==> src/rtl/ex_seq_ctrl.sv <==
// EX-stage sequencer: scalar ops complete in one cycle, matrix ops are issued as NGRP lane groups.
// Optional performance counters are built when EX_SEQ_PERF_EN is defined.
module ex_seq_ctrl #(
    parameter  int unsigned LANES         = 16,
    parameter  int unsigned LANES_PER_CYC = 4,
    localparam int unsigned NGRP          = LANES / LANES_PER_CYC,
    localparam int unsigned GW            = (NGRP > 1) ? $clog2(NGRP) : 1
) (
    input  logic             clk,
    input  logic             rst,
    input  logic             flush,
    input  logic             ID_valid,
    input  logic             ID_multi,
    output logic             ready,
    input  logic             ME_ready,
    output logic             valid,
    output logic             busy,
    output logic [GW-1:0]    grp_idx,
    output logic [LANES-1:0] lane_mask,
    output logic             res_we,
    output logic [NGRP-1:0]  grp_we,
    output logic [31:0]      perf_busy,
    output logic [31:0]      perf_stall
);

    typedef enum logic {IDLE, BUSY} state_t;

    localparam logic [LANES-1:0] GRP_ONES = {LANES{1'b1}} >> (LANES - LANES_PER_CYC);
    localparam logic [GW-1:0]    LAST_GRP = GW'(NGRP - 1);

    state_t        state, state_next;
    logic [GW-1:0] grp, grp_next;
    logic          valid_next;

    always_ff @(posedge clk) begin
        if (rst) begin
            state <= IDLE;
            grp   <= '0;
            valid <= 1'b0;
        end else begin
            state <= state_next;
            grp   <= grp_next;
            valid <= valid_next;
        end
    end

    always_comb begin
        state_next = state;
        grp_next   = grp;
        valid_next = valid;
        ready      = 1'b0;
        res_we     = 1'b0;
        grp_we     = '0;
        lane_mask  = '0;
        if (flush) begin
            state_next = IDLE;
            grp_next   = '0;
            valid_next = 1'b0;
        end else begin
            unique case (state)
                IDLE: begin
                    ready = ME_ready | !valid;
                    if (ID_valid && ready) begin
                        if (ID_multi) begin
                            state_next = BUSY;
                            grp_next   = '0;
                            valid_next = 1'b0;
                        end else begin
                            res_we     = 1'b1;
                            valid_next = 1'b1;
                        end
                    end else begin
                        valid_next = valid & !ME_ready;
                    end
                end
                BUSY: begin
                    lane_mask = GRP_ONES << (grp * LANES_PER_CYC);
                    grp_we    = NGRP'(1) << grp;
                    if (grp == LAST_GRP) begin
                        state_next = IDLE;
                        grp_next   = '0;
                        valid_next = 1'b1;
                    end else begin
                        grp_next = grp + GW'(1);
                    end
                end
            endcase
        end
        // reset outranks flush and suppresses every strobe, including a pending group write
        if (rst) begin
            ready     = 1'b0;
            res_we    = 1'b0;
            grp_we    = '0;
            lane_mask = '0;
        end
    end

    assign busy    = (state == BUSY);
    assign grp_idx = grp;

`ifdef EX_SEQ_PERF_EN
    logic [31:0] busy_cnt, stall_cnt;

    // cleared by reset only; flush leaves the history intact
    always_ff @(posedge clk) begin
        if (rst) begin
            busy_cnt  <= '0;
            stall_cnt <= '0;
        end else begin
            if (busy)
                busy_cnt <= busy_cnt + 32'd1;
            if (valid && !ME_ready)
                stall_cnt <= stall_cnt + 32'd1;
        end
    end

    assign perf_busy  = busy_cnt;
    assign perf_stall = stall_cnt;
`else
    assign perf_busy  = '0;
    assign perf_stall = '0;
`endif

endmodule

==> config.mk <==
export PLATFORM = asap7
export DESIGN_NAME = ex_seq_ctrl
export DESIGN_NICKNAME = d
export VERILOG_FILES = /design/src/rtl/ex_seq_ctrl.sv
export SDC_FILE = /design/constraint.sdc
export NUM_CORES = 1
export LEC_CHECK = 0
export BUFFER_PORTS_ARGS = -buffer_cell BUFx3_ASAP7_75t_R
export CORE_MARGIN = 1
export CORE_UTILIZATION = 32
export CORNER = TC
export CTS_BUF_LIST = BUFx2_ASAP7_75t_R BUFx4_ASAP7_75t_R BUFx8_ASAP7_75t_R
export DETAILED_ROUTE_END_ITERATION = 8
export PLACE_DENSITY = 0.87
export SLEW_MARGIN = 20
export SYNTH_ARGS = -nofsm -noshare
export SYNTH_HDL_FRONTEND = slang
export SYNTH_SLANG_ARGS = --single-unit
==> constraint.sdc <==
# times in ps, capacitances in fF
create_clock -name clk -period 160 [get_ports clk]
set_input_delay 8 -clock clk [delete_from_list [all_inputs] [get_ports clk]]
set_output_delay 8 -clock clk [all_outputs]
set_load 5 [all_outputs]
After elaboration in Yosys (flattened, before gate mapping)
Cells that the tools add are included.
Storage, ports and cells
  input port bits: 6
  output and inout bits: 90
  word-level logic and storage cells: 43
  register bits: 4
Cells by class
  equality and inequality tests: 4
  reductions and logical operators: 5
  add/subtract/negate cells: 1
  multiplexer cells: 25
  bitwise logic cells: 3
  shifts and indexed selects: 2
Operators by type and width (count)
  two-way mux 16 bit: 3
  left shift 4 x 4 -> 16 bit (first input constant): 1
  two-way mux 1 bit: 13
  two-way mux 4 bit: 3
  two-way mux 2 bit: 3
  != test 2 bit (second input constant): 2
  one-hot mux 1 bit (2 select lines): 2
  one-hot mux 2 bit (2 select lines): 1
  left shift 1 x 2 -> 4 bit (first input constant): 1
  adder 2 x 1 -> 2 bit (second input constant): 1
  equality test 2 bit (second input constant): 1
  logical NOT 1 bit: 2
  != test 2 x 1 -> 1 bit (second input constant): 1
  AND reduction 2 bit: 1
  OR reduction 2 bit: 1
  bitwise AND 1 bit: 1
  logical AND 1 bit: 1
  NOT 1 bit: 1
  bitwise OR 1 bit: 1

Logic depth before layout (Yosys ltp)
Gate-level depths: netlist of run 1.
  depth in word-level cells: 7
  mapped depth: 4
  depth with buffers taken out: 3

Worst setup path before layout of run 1
Ideal clock, no wire load.
  path type: register to output
  start: reg state (netlist: busy)
  end: out lane_mask[4]
  buffers on the path: 1
  cell stages (with the launch flop): 5
  slack: -67.1 ps
  data required time: 152.0 ps
  arrival time: 219.1 ps
  cell sequence: DFFHQNx1 > INVx2 > AND2x2 > AND3x1 > BUFx2
On the way
  word-level cells in the longest chain between the ends: 3
RTL lines
  start: declaration: line 31  | state_t state, state_next;
  start signal: assignment: line 41  | state <= state_next;
  two-way mux 16 bit: line 60  | unique case (state)
  two-way mux 16 bit: line 55  | if (flush) begin
  two-way mux 16 bit: line 90  | if (rst) begin
  end: declaration: line 19  | output logic [LANES-1:0] lane_mask,
No other way between the ends.

Worst setup path in the final report of run 1
  start: reg state (netlist: busy)
  end: out lane_mask[0]
The elaborated chain is that of the path after synthesis.

==> results of run 1 <==
==> kinds of logic after synthesis <==
family | count (synthesis) | share of synthesized area (%)
other cells | 1 | 0.4438
compound gates | 7 | 7.988
flops | 4 | 11.83
simple gates | 14 | 14.64
xor+xnor | 1 | 1.627
buf+inv | 88 | 63.46
==> worst max-delay path, stage by stage, from the launching register on <==
cell	delay (ps)
DFFHQNx1	65
INVx3	15
AND2x4	22
AND3x4	30
BUFx3	26
==> cells in the final DEF, fill, tap and decap left out, types with 2 or more instances in the layout <==
master    netlist  routed
AND3x4          0       3
INVx1           5       2
OA21x2          2       2
BUFx3           0      22
BUFx6f          0      23
DFFHQNx1        4       4
TIELOx1         1      64
OA211x2         3       3
OR3x1           2       2
INVx2           1       2
BUFx2          82       3
==> what timing repair did <==
action                                  CTS  global route
endpoints found under the setup margin   27            29
resized for setup                        34             8
pin swaps                                 5             0
setup buffers                             4             5
endpoints found under the hold margin     0             0
==> final cells by class <==
| type | count | share of cell area (%) |
|---|---|---|
| well taps | 40 | 8.386 |
| inverters | 6 | 2.621 |
| tie cells | 64 | 20.13 |
| clock buffers | 3 | 1.572 |
| flip-flops and latches | 4 | 8.386 |
| repair buffers | 46 | 38.78 |
| multi-input cells | 22 | 20.13 |
==> worst paths after layout <==
| path | start | endpoint | slack, ps | cells after the start |
|---|---|---|---|---|
| setup / recovery | busy | lane_mask[0] | -43 | 4 |
| hold / removal | flush | grp_idx[0] | 5 | 3 |
| setup reg to reg | grp_idx[0] | grp_idx[1] | -25 | 5 |
| hold reg to reg | valid | grp_idx[0] | 106 | 3 |
==> power by group through the flow <==
stage	clock [mW]	combinational [mW]	sequential, mW
global route	0.0331	0.0774	0.0318
CTS	0.0310	0.0717	0.0318
floorplan	0	0.0882	0.0324
detailed placement	0	0.0693	0.0324
finish	0.0307	0.0751	0.0318
global placement	0	0.0693	0.0324
==> flip-flops by register name, indices dropped and copies added (netlist names) <==
name and cells:
busy 1, valid 1, grp_idx 2
==> per-layer routing <==
layer | vias up | global-route usage [%]
M7 | - | 0
M6 | 0 | 0
M5 | 0 | 4.405
M4 | 46 | 6.039
M3 | 103 | 6.026
M2 | 324 | 6.735
M1 | 272 | -
==> through the flow <==
stage                     worst slack, ps  hold slack (ps)  setup TNS [ps]  util, %
after detailed placement           -7.137            40.71          -56.10    39.07
final                              -42.82            5.255          -999.1    46.76
after global routing               -49.18            5.159           -1165    46.76
after global placement             -5.104            40.66          -36.67    39.07
after floorplan                    -35.09            23.57          -513.6        -
after CTS                          -42.00            3.903          -941.0    44.51
==> results.py, run 1 <==
metrics = {
    "outcome": {
        "outcome": "finished with violations",
        "violations": "setup timing",
    },
    "detailed_routing": {
        "first_pass_iters": 1,
        "route.m3.wl_um": 85,
        "drtIter0Drc": 0,
        "vias": 745,
        "ant_nets": 0,
        "drc": 0,
        "wirelength_um": 235,
        "dr.max_layer_used": "M5",
        "routed_via_density": 4.027,
        "m4_wirelength_um": 56,
        "wl_m2_um": 62,
        "wl_per_cell_um": 1.270,
    },
    "layout": {
        "seqCellArea_um2": 1.166,
        "drive_gt1_share_pct": 46.90,
        "syn_to_final_growth_pct": 41.13,
        "diodes": 0,
        "final_nets": 153,
        "fillCellCount": 165,
        "final_cells": 185,
        "multi_input_area_um2": 2.799,
        "fin_area_um2": 13.91,
    },
    "synthesis": {
        "yosys.area.top_type": "BUFx2",
        "synth.area.top_cells": "BUFx2, DFFHQNx1, OA211x2",
        "syn-mean-instance-area_um2": 0.08570,
        "synth_cell_types": 20,
        "synthCells": 115,
        "netlist.area_leader.share_pct": 60.65,
        "syn-cell-area_um2": 9.856,
        "synth_most_common_cell": "BUFx2",
        "yosysWarnings": 1,
        "synth-main-ff-cell": "DFFHQNx1",
        "ys_ff_latch": 4,
        "seq_area_frac_synth_pct": 11.83,
        "yosys-top-cells-count": "BUFx2, INVx1, DFFHQNx1, AND3x1, OA211x2",
        "async_flop_share_pct": 0,
    },
    "timing": {
        "setup_violations": 27,
        "timing.slew.headroom_pct": 85.30,
        "finClkSkew_ps": 1.802,
        "hold_viol": 0,
        "min_period_over_period_pct": 126.8,
        "worst_pin_slew_ps": 47.05,
        "maxSlewViolCount": 0,
        "grt_setup_unrepaired": "true",
        "final.setup.worst_slack_ps": -42.82,
        "max_freq_mhz": 4930,
        "post-route-min-period_ps": 202.8,
    },
    "floorplanning": {
        "die_height_um": 7.549,
        "die_area_um2": 56.99,
        "design.core.area_um2": 29.74,
        "start_util_pct": 33.14,
        "num_io_pins": 96,
        "die_w_um": 7.549,
        "fp-row-count": 20,
    },
    "place": {
        "dpl.hpwl_um": 197.1,
        "placed_cells": 173,
        "gp_congestion": 0.4893,
        "detailed_place.area_um2": 11.62,
        "port-buffer-count": 31,
    },
    "clocking": {
        "clock_latency_ps": 35,
        "clockBufferDepth": 2,
        "clk_pin_slew_worst_paths_ps": 10,
        "cts.sinks": 4,
        "cts_root_buf": "BUFx2",
        "cts_htree_levels": 1,
        "hold_buffers": 0,
        "cts_buffers": 3,
        "cts_tree": "done",
    },
    "worst_setup_path": {
        "criticalPathCategory": "flip-flop to output pin",
        "end_kind": "output pin",
        "cp.required_ps": 152,
        "worstPathArrival_ps": 195,
        "start_kind": "flip-flop",
        "crit_fanout": 5,
    },
    "grt": {
        "overflow": 0,
        "grt_start_max_net_pins": 8,
        "grt_pass1_vias": 781,
        "grt_first_pass_wirelength_um": 327,
        "grt.total_usage_pct": 4.492,
    },
    "power_and_ir_drop": {
        "ir_drop_uv": 5313,
        "p_sw_mw": 0.07386,
        "pwr-share-comb_pct": 54.6,
        "power.share.switching_pct": 53.70,
        "share_seq_of_total_power_pct": 23.1,
        "p_leak_nw": 17.99,
        "p_per_area_nw_per_um2": 9889,
        "pwr-share-clk_pct": 22.3,
        "p_total_mw": 0.1376,
        "internal_power_mw": 0.06368,
    },
    "job": {
        "drv_cap": 0,
    },
    "worst_hold_path": {
        "hold_path.class": "input pin to flip-flop",
    },
}
No activity file was read; power rests on OpenSTA's default activity.
==> run 2: changes to the inputs <==
--- a/config.mk
+++ b/config.mk
@@ -5,9 +5,10 @@
 export SDC_FILE = /design/constraint.sdc
 export NUM_CORES = 1
 export LEC_CHECK = 0
+export ABC_AREA = 1
 export BUFFER_PORTS_ARGS = -buffer_cell BUFx3_ASAP7_75t_R
 export CORE_MARGIN = 1
-export CORE_UTILIZATION = 32
+export CORE_UTILIZATION = 34
 export CORNER = TC
 export CTS_BUF_LIST = BUFx2_ASAP7_75t_R BUFx4_ASAP7_75t_R BUFx8_ASAP7_75t_R
 export DETAILED_ROUTE_END_ITERATION = 8
==> results.py, run 2 <==
metrics = {
    "layout": {
        "diodes": 0,
        "final_cells": 194,
        "final_nets": 160,
        "largest_reg_flops": 2,
        "fillCellCount": 198,
        "final_common_cell": "TIELOx1",
        "most-common-layout-cells": "TIELOx1, BUFx3, BUFx6f",
        "drive_gt1_share_pct": 44.08,
        "syn_to_final_growth_pct": 26.87,
    },
    "synthesis": {
        "synth-main-ff-cell": "DFFHQNx1",
        "ys_ff_latch": 4,
        "syn-cell-area_um2": 11.29,
        "yosys-top-cells-count": "BUFx2, OAI21x1, DFFHQNx1, INVx1, NAND2x1",
        "yosys.area.top_type": "BUFx2",
        "async_flop_share_pct": 0,
        "yosysWarnings": 1,
        "seq_area_frac_synth_pct": 10.34,
        "netlist.area_leader.share_pct": 51.68,
        "synth.area.top_cells": "BUFx2, DFFHQNx1, OAI21x1",
        "synthCells": 123,
        "synth_cell_types": 22,
        "syn-mean-instance-area_um2": 0.09175,
        "synth_most_common_cell": "BUFx2",
    },
    "worst_hold_path": {
        "hold_path.class": "input pin to flip-flop",
    },
    "clocking": {
        "cts_htree_levels": 1,
        "cts_tree": "done",
        "hold_buffers": 0,
        "cts.sinks": 4,
        "cts_root_buf": "BUFx2",
        "clk_pin_slew_worst_paths_ps": 10,
        "clockBufferDepth": 2,
        "clock_latency_ps": 35,
        "cts_buffers": 3,
    },
    "worst_setup_path": {
        "path_delay_family": "flip-flops",
        "crit_slowest_cell": "DFFHQNx2",
        "worstPathArrival_ps": 201,
        "cp_slowest_stage_delay_ps": 75,
        "path_buf_inv": 2,
        "criticalPathCategory": "flip-flop to output pin",
        "cp.required_ps": 152,
        "end_kind": "output pin",
        "start_kind": "flip-flop",
        "crit_fanout": 5,
        "crit_chain": "INVx8 -> AND2x4 -> AND3x4 -> BUFx3",
    },
    "timing": {
        "final.setup.worst_slack_ps": -48.70,
        "min_period_over_period_pct": 130.4,
        "finClkSkew_ps": 1.392,
        "worst_pin_slew_ps": 45.04,
        "grt_setup_unrepaired": "true",
        "timing.slew.headroom_pct": 85.92,
        "max_freq_mhz": 4792,
        "maxSlewViolCount": 0,
        "post-route-min-period_ps": 208.7,
        "hold_viol": 0,
        "setup_violations": 27,
    },
    "floorplanning": {
        "die_w_um": 7.761,
        "start_util_pct": 34.77,
        "num_io_pins": 96,
        "design.core.area_um2": 32.46,
        "die_area_um2": 60.23,
        "fp-row-count": 21,
        "die_height_um": 7.761,
    },
    "power_and_ir_drop": {
        "p_per_area_nw_per_um2": 9658,
        "share_seq_of_total_power_pct": 23.0,
        "p_leak_nw": 16.89,
        "p_sw_mw": 0.07619,
        "ir_drop_uv": 4357,
        "internal_power_mw": 0.06207,
        "power.share.switching_pct": 55.10,
        "pwr-share-comb_pct": 54.9,
        "pwr-share-clk_pct": 22.2,
    },
    "detailed_routing": {
        "vias": 774,
        "first_pass_iters": 2,
        "wirelength_um": 228,
        "drc": 0,
        "routed_via_density": 3.990,
        "drtIter0Drc": 6,
        "ant_nets": 0,
        "wl_per_cell_um": 1.175,
    },
    "place": {
        "port-buffer-count": 31,
        "placed_cells": 183,
        "dpl.hpwl_um": 200.2,
        "gp_congestion": 0.4673,
        "dp_slack_ps": -12.82,
    },
    "grt": {
        "overflow": 0,
        "grt_pass1_vias": 823,
        "grt_start_max_net_pins": 8,
        "grt_first_pass_wirelength_um": 315,
        "grt.total_usage_pct": 4.289,
    },
    "outcome": {
        "violations": "setup timing",
        "outcome": "finished with violations",
    },
    "job": {
        "drv_cap": 0,
    },
}
[run 2: cell count changes in the layout (fill, tap and decap cells not counted), sizes merged, moves of 2 or more]
cell and delta:
OR3 -2, OA21 -2, OA211 -3, AND2 +2
NOR2 +3, OAI21 +5, NAND2 +4
[run 2: cell type report]
| cell class | instances | area, um2 | area share, % |
|---|---|---|---|
| timing repair buffer | 46 | 4.957 | 34.62 |
| inverter | 7 | 0.4520 | 3.157 |
| multi-input combinational | 28 | 3.470 | 24.24 |
| tie | 64 | 2.799 | 19.55 |
| tap | 42 | 1.225 | 8.554 |
| sequential | 4 | 1.196 | 8.350 |
| clock buffer | 3 | 0.2187 | 1.527 |
[run 2: power by group through the flow]
stage	clock, mW	sequential (mW)	combinational (mW)
5_1_grt	0.0330	0.0318	0.0782
3_5_place_dp	0	0.0323	0.0711
2_1_floorplan	0	0.0320	0.0918
3_3_place_gp	0	0.0323	0.0710
6_report	0.0307	0.0317	0.0758
4_1_cts	0.0315	0.0317	0.0733
[run 2: final timing paths]
kind	slack [ps]	endpoint	from	depth (start not counted)
worst min register to register	79	grp_idx[0]	grp_idx[0]	3
worst max-delay path	-49	lane_mask[8]	busy	4
worst max register to register	-9	valid	busy	5
worst min-delay path	3	valid	ID_multi	3
[run 2: layer usage]
| metal | up-vias | track usage, % | wire [um] |
|---|---|---|---|
| M1 | 286 | - | - |
| M2 | 330 | 5.643 | 52 |
| M3 | 107 | 6.034 | 75 |
| M4 | 51 | 5.322 | 58 |
| M5 | 0 | 5.233 | 42 |
| M6 | 0 | 0 | 0 |
| M7 | - | 0 | 0 |
[run 2: worst register-to-register path, delay by kind of cell (launching register included)]
family | cells | stage delay [ps]
flip-flops | 1 | 75
AO/OA/AOI/OAI | 2 | 20
buffers and inverters | 2 | 51
AND/OR/NAND/NOR | 1 | 10
[run 2: metrics by stage]
step	util, %	power (mW)	instance area, um2	hold slack [ps]	setup TNS [ps]
floorplan	-	0.1238	15.16	24.07	-305.4
global placement	38.81	0.1033	12.60	40.39	-241.6
detailed placement	38.81	0.1034	12.60	40.53	-269.0
CTS	42.36	0.1365	13.75	2.800	-1097
global route	44.12	0.1429	14.32	2.317	-1241
finish	44.12	0.1383	14.32	3.303	-1074
[run 2: cell families after synthesis]
| logic type | count (synthesis) | synth area share, % |
|---|---|---|
| buffers and inverters | 90 | 60.47 |
| and+or+nand+nor | 19 | 19.77 |
| AOI/OAI and AO/OA | 9 | 9.044 |
| DFF | 4 | 10.34 |
| other | 1 | 0.3876 |
[run 2: timing repair]
action	in CTS	in global routing
resized for setup	23	8
setup endpoints to repair	26	29
setup buffers	3	7
pin swaps	1	3
==> run 3: changes to the inputs <==
--- a/config.mk
+++ b/config.mk
@@ -7,12 +7,14 @@
 export LEC_CHECK = 0
 export ABC_AREA = 1
 export BUFFER_PORTS_ARGS = -buffer_cell BUFx3_ASAP7_75t_R
+export CELL_PAD_IN_SITES_DETAIL_PLACEMENT = 0
+export CELL_PAD_IN_SITES_GLOBAL_PLACEMENT = 1
 export CORE_MARGIN = 1
-export CORE_UTILIZATION = 34
+export CORE_UTILIZATION = 21
 export CORNER = TC
 export CTS_BUF_LIST = BUFx2_ASAP7_75t_R BUFx4_ASAP7_75t_R BUFx8_ASAP7_75t_R
 export DETAILED_ROUTE_END_ITERATION = 8
-export PLACE_DENSITY = 0.87
+export PLACE_DENSITY = 0.85
 export SLEW_MARGIN = 20
 export SYNTH_ARGS = -nofsm -noshare
 export SYNTH_HDL_FRONTEND = slang
==> results.py, run 3 (synthesis gave the netlist of run 2 again) <==
metrics = {
    "place": {
        "placed_cells": 195,
        "dpl.hpwl_um": 216.2,
        "port-buffer-count": 31,
        "dp_slack_ps": -12.60,
        "gp_congestion": 0.4816,
    },
    "detailed_routing": {
        "routed_via_density": 3.720,
        "wl_per_cell_um": 1.145,
        "ant_nets": 0,
        "drc": 0,
        "vias": 770,
        "first_pass_iters": 2,
        "drtIter0Drc": 1,
        "wirelength_um": 237,
    },
    "layout": {
        "syn_to_final_growth_pct": 37.08,
        "largest_reg_flops": 2,
        "most-common-layout-cells": "TIELOx1, BUFx3, BUFx6f",
        "final_nets": 163,
        "utilization_pct": 30.23,
        "final_common_cell": "TIELOx1",
        "drive_gt1_share_pct": 45.16,
        "diodes": 0,
        "final_cells": 207,
    },
    "floorplanning": {
        "start_util_pct": 22.05,
        "design.core.area_um2": 51.18,
        "fp-row-count": 26,
        "num_io_pins": 96,
        "die_w_um": 9.330,
        "die_height_um": 9.330,
        "die_area_um2": 87.05,
    },
    "worst_hold_path": {
        "holdPathEnd": "valid",
        "min_from": "ID_multi",
        "hold_path.class": "input pin to flip-flop",
        "worstHoldPathCells": 3,
    },
    "clocking": {
        "cts_buffers": 3,
        "clockBufferDepth": 2,
        "cts_root_buf": "BUFx2",
        "clk_pin_slew_worst_paths_ps": 10,
        "clock_latency_ps": 34,
        "cts_htree_levels": 1,
        "cts_tree": "done",
        "cts.sinks": 4,
    },
    "timing": {
        "post-route-min-period_ps": 208.8,
        "finClkSkew_ps": 1.217,
        "timing.slew.headroom_pct": 84.82,
        "max_freq_mhz": 4790,
        "fin_setup_tns_ps": -1049,
        "worst_pin_slew_ps": 48.56,
        "grt_setup_unrepaired": "true",
        "final.setup.worst_slack_ps": -48.79,
        "maxSlewViolCount": 0,
        "setup_violations": 27,
        "hold_viol": 0,
        "min_period_over_period_pct": 130.5,
    },
    "outcome": {
        "violations": "setup timing",
        "outcome": "finished with violations",
    },
    "worst_setup_path": {
        "cp.required_ps": 152,
        "rrSetupSlack_ps": -18,
        "start_kind": "flip-flop",
        "path_buf_inv": 2,
        "criticalPathCategory": "flip-flop to output pin",
        "path_delay_family": "flip-flops",
        "cp_slowest_stage_delay_ps": 74,
        "end_kind": "output pin",
        "crit_slowest_cell": "DFFHQNx2",
        "crit_fanout": 5,
        "crit_chain": "INVx8 -> AND2x4 -> AND3x4 -> BUFx3",
        "worstPathArrival_ps": 201,
        "reg2regPathDepth": 6,
        "r2r-start": "grp_idx[0]",
        "reg2reg_to": "grp_idx[1]",
    },
    "grt": {
        "grt.total_usage_pct": 3.157,
        "grt_start_max_net_pins": 7,
        "grt_pass1_vias": 856,
        "grt_first_pass_wirelength_um": 343,
        "overflow": 0,
    },
    "job": {
        "drv_cap": 0,
    },
    "power_and_ir_drop": {
        "p_leak_nw": 19.38,
        "p_total_mw": 0.1392,
        "ir_drop_uv": 1155,
        "p_per_area_nw_per_um2": 9000,
    },
}
[run 3: worst max-delay path by stage]
stage,depth (start not counted),slack (ps),endpoint,start
floorplan,5,-20,lane_mask[4],busy
global route,4,-53,lane_mask[9],busy
detailed placement,4,-13,lane_mask[8],busy
finish,4,-49,lane_mask[4],busy
CTS,4,-49,lane_mask[8],busy
global placement,4,-12,lane_mask[9],busy
[run 3: worst register-to-register path: stages, from the launching register on]
cell and delay, ps:
DFFHQNx1 66, BUFx6f 31, BUFx6f 18, NAND2x2 8
AND2x2 20, NAND2x1 10, AOI21x1 13
[run 3: routing by layer]
layer / GRT usage, % / up-vias / routed length [um]
M6: 0 / 0 / 0
M7: 0 / - / 0
M4: 3.094 / 53 / 50
M3: 5.827 / 108 / 96
M5: 3.475 / 0 / 35
M2: 3.566 / 317 / 55
M1: - / 292 / -
[run 3: report_power, final]
part	internal [mW]	switching [mW]	total, mW
clock network	0.0188	0.0114	0.0302
logic	0.0136	0.0635	0.0771
registers	0.0309	0.000959	0.0319
[run 3: cell type report]
cell class                 count  area, um2
tie                           64      2.799
tap                           52      1.516
clock buffer                   3     0.2187
sequential                     4      1.181
inverter                       7     0.5103
multi-input combinational     28      3.528
fill                         250      35.71
timing repair buffer          49      5.715
[run 3: what timing repair did]
| item | in CTS | in global routing |
|---|---|---|
| setup endpoints to repair | 27 | 28 |
| pin swaps | 1 | 3 |
| hold buffers | 0 | 0 |
| resized for setup | 34 | 16 |
| setup buffers | 6 | 7 |
[run 3: through the flow]
step           cell area, um2  hold slack [ps]
5_1_grt                 15.47            3.466
3_5_place_dp            13.12            41.05
6_report                15.47            3.509
2_1_floorplan           15.16            24.07
4_1_cts                 14.90            3.507
3_3_place_gp            13.12            40.74
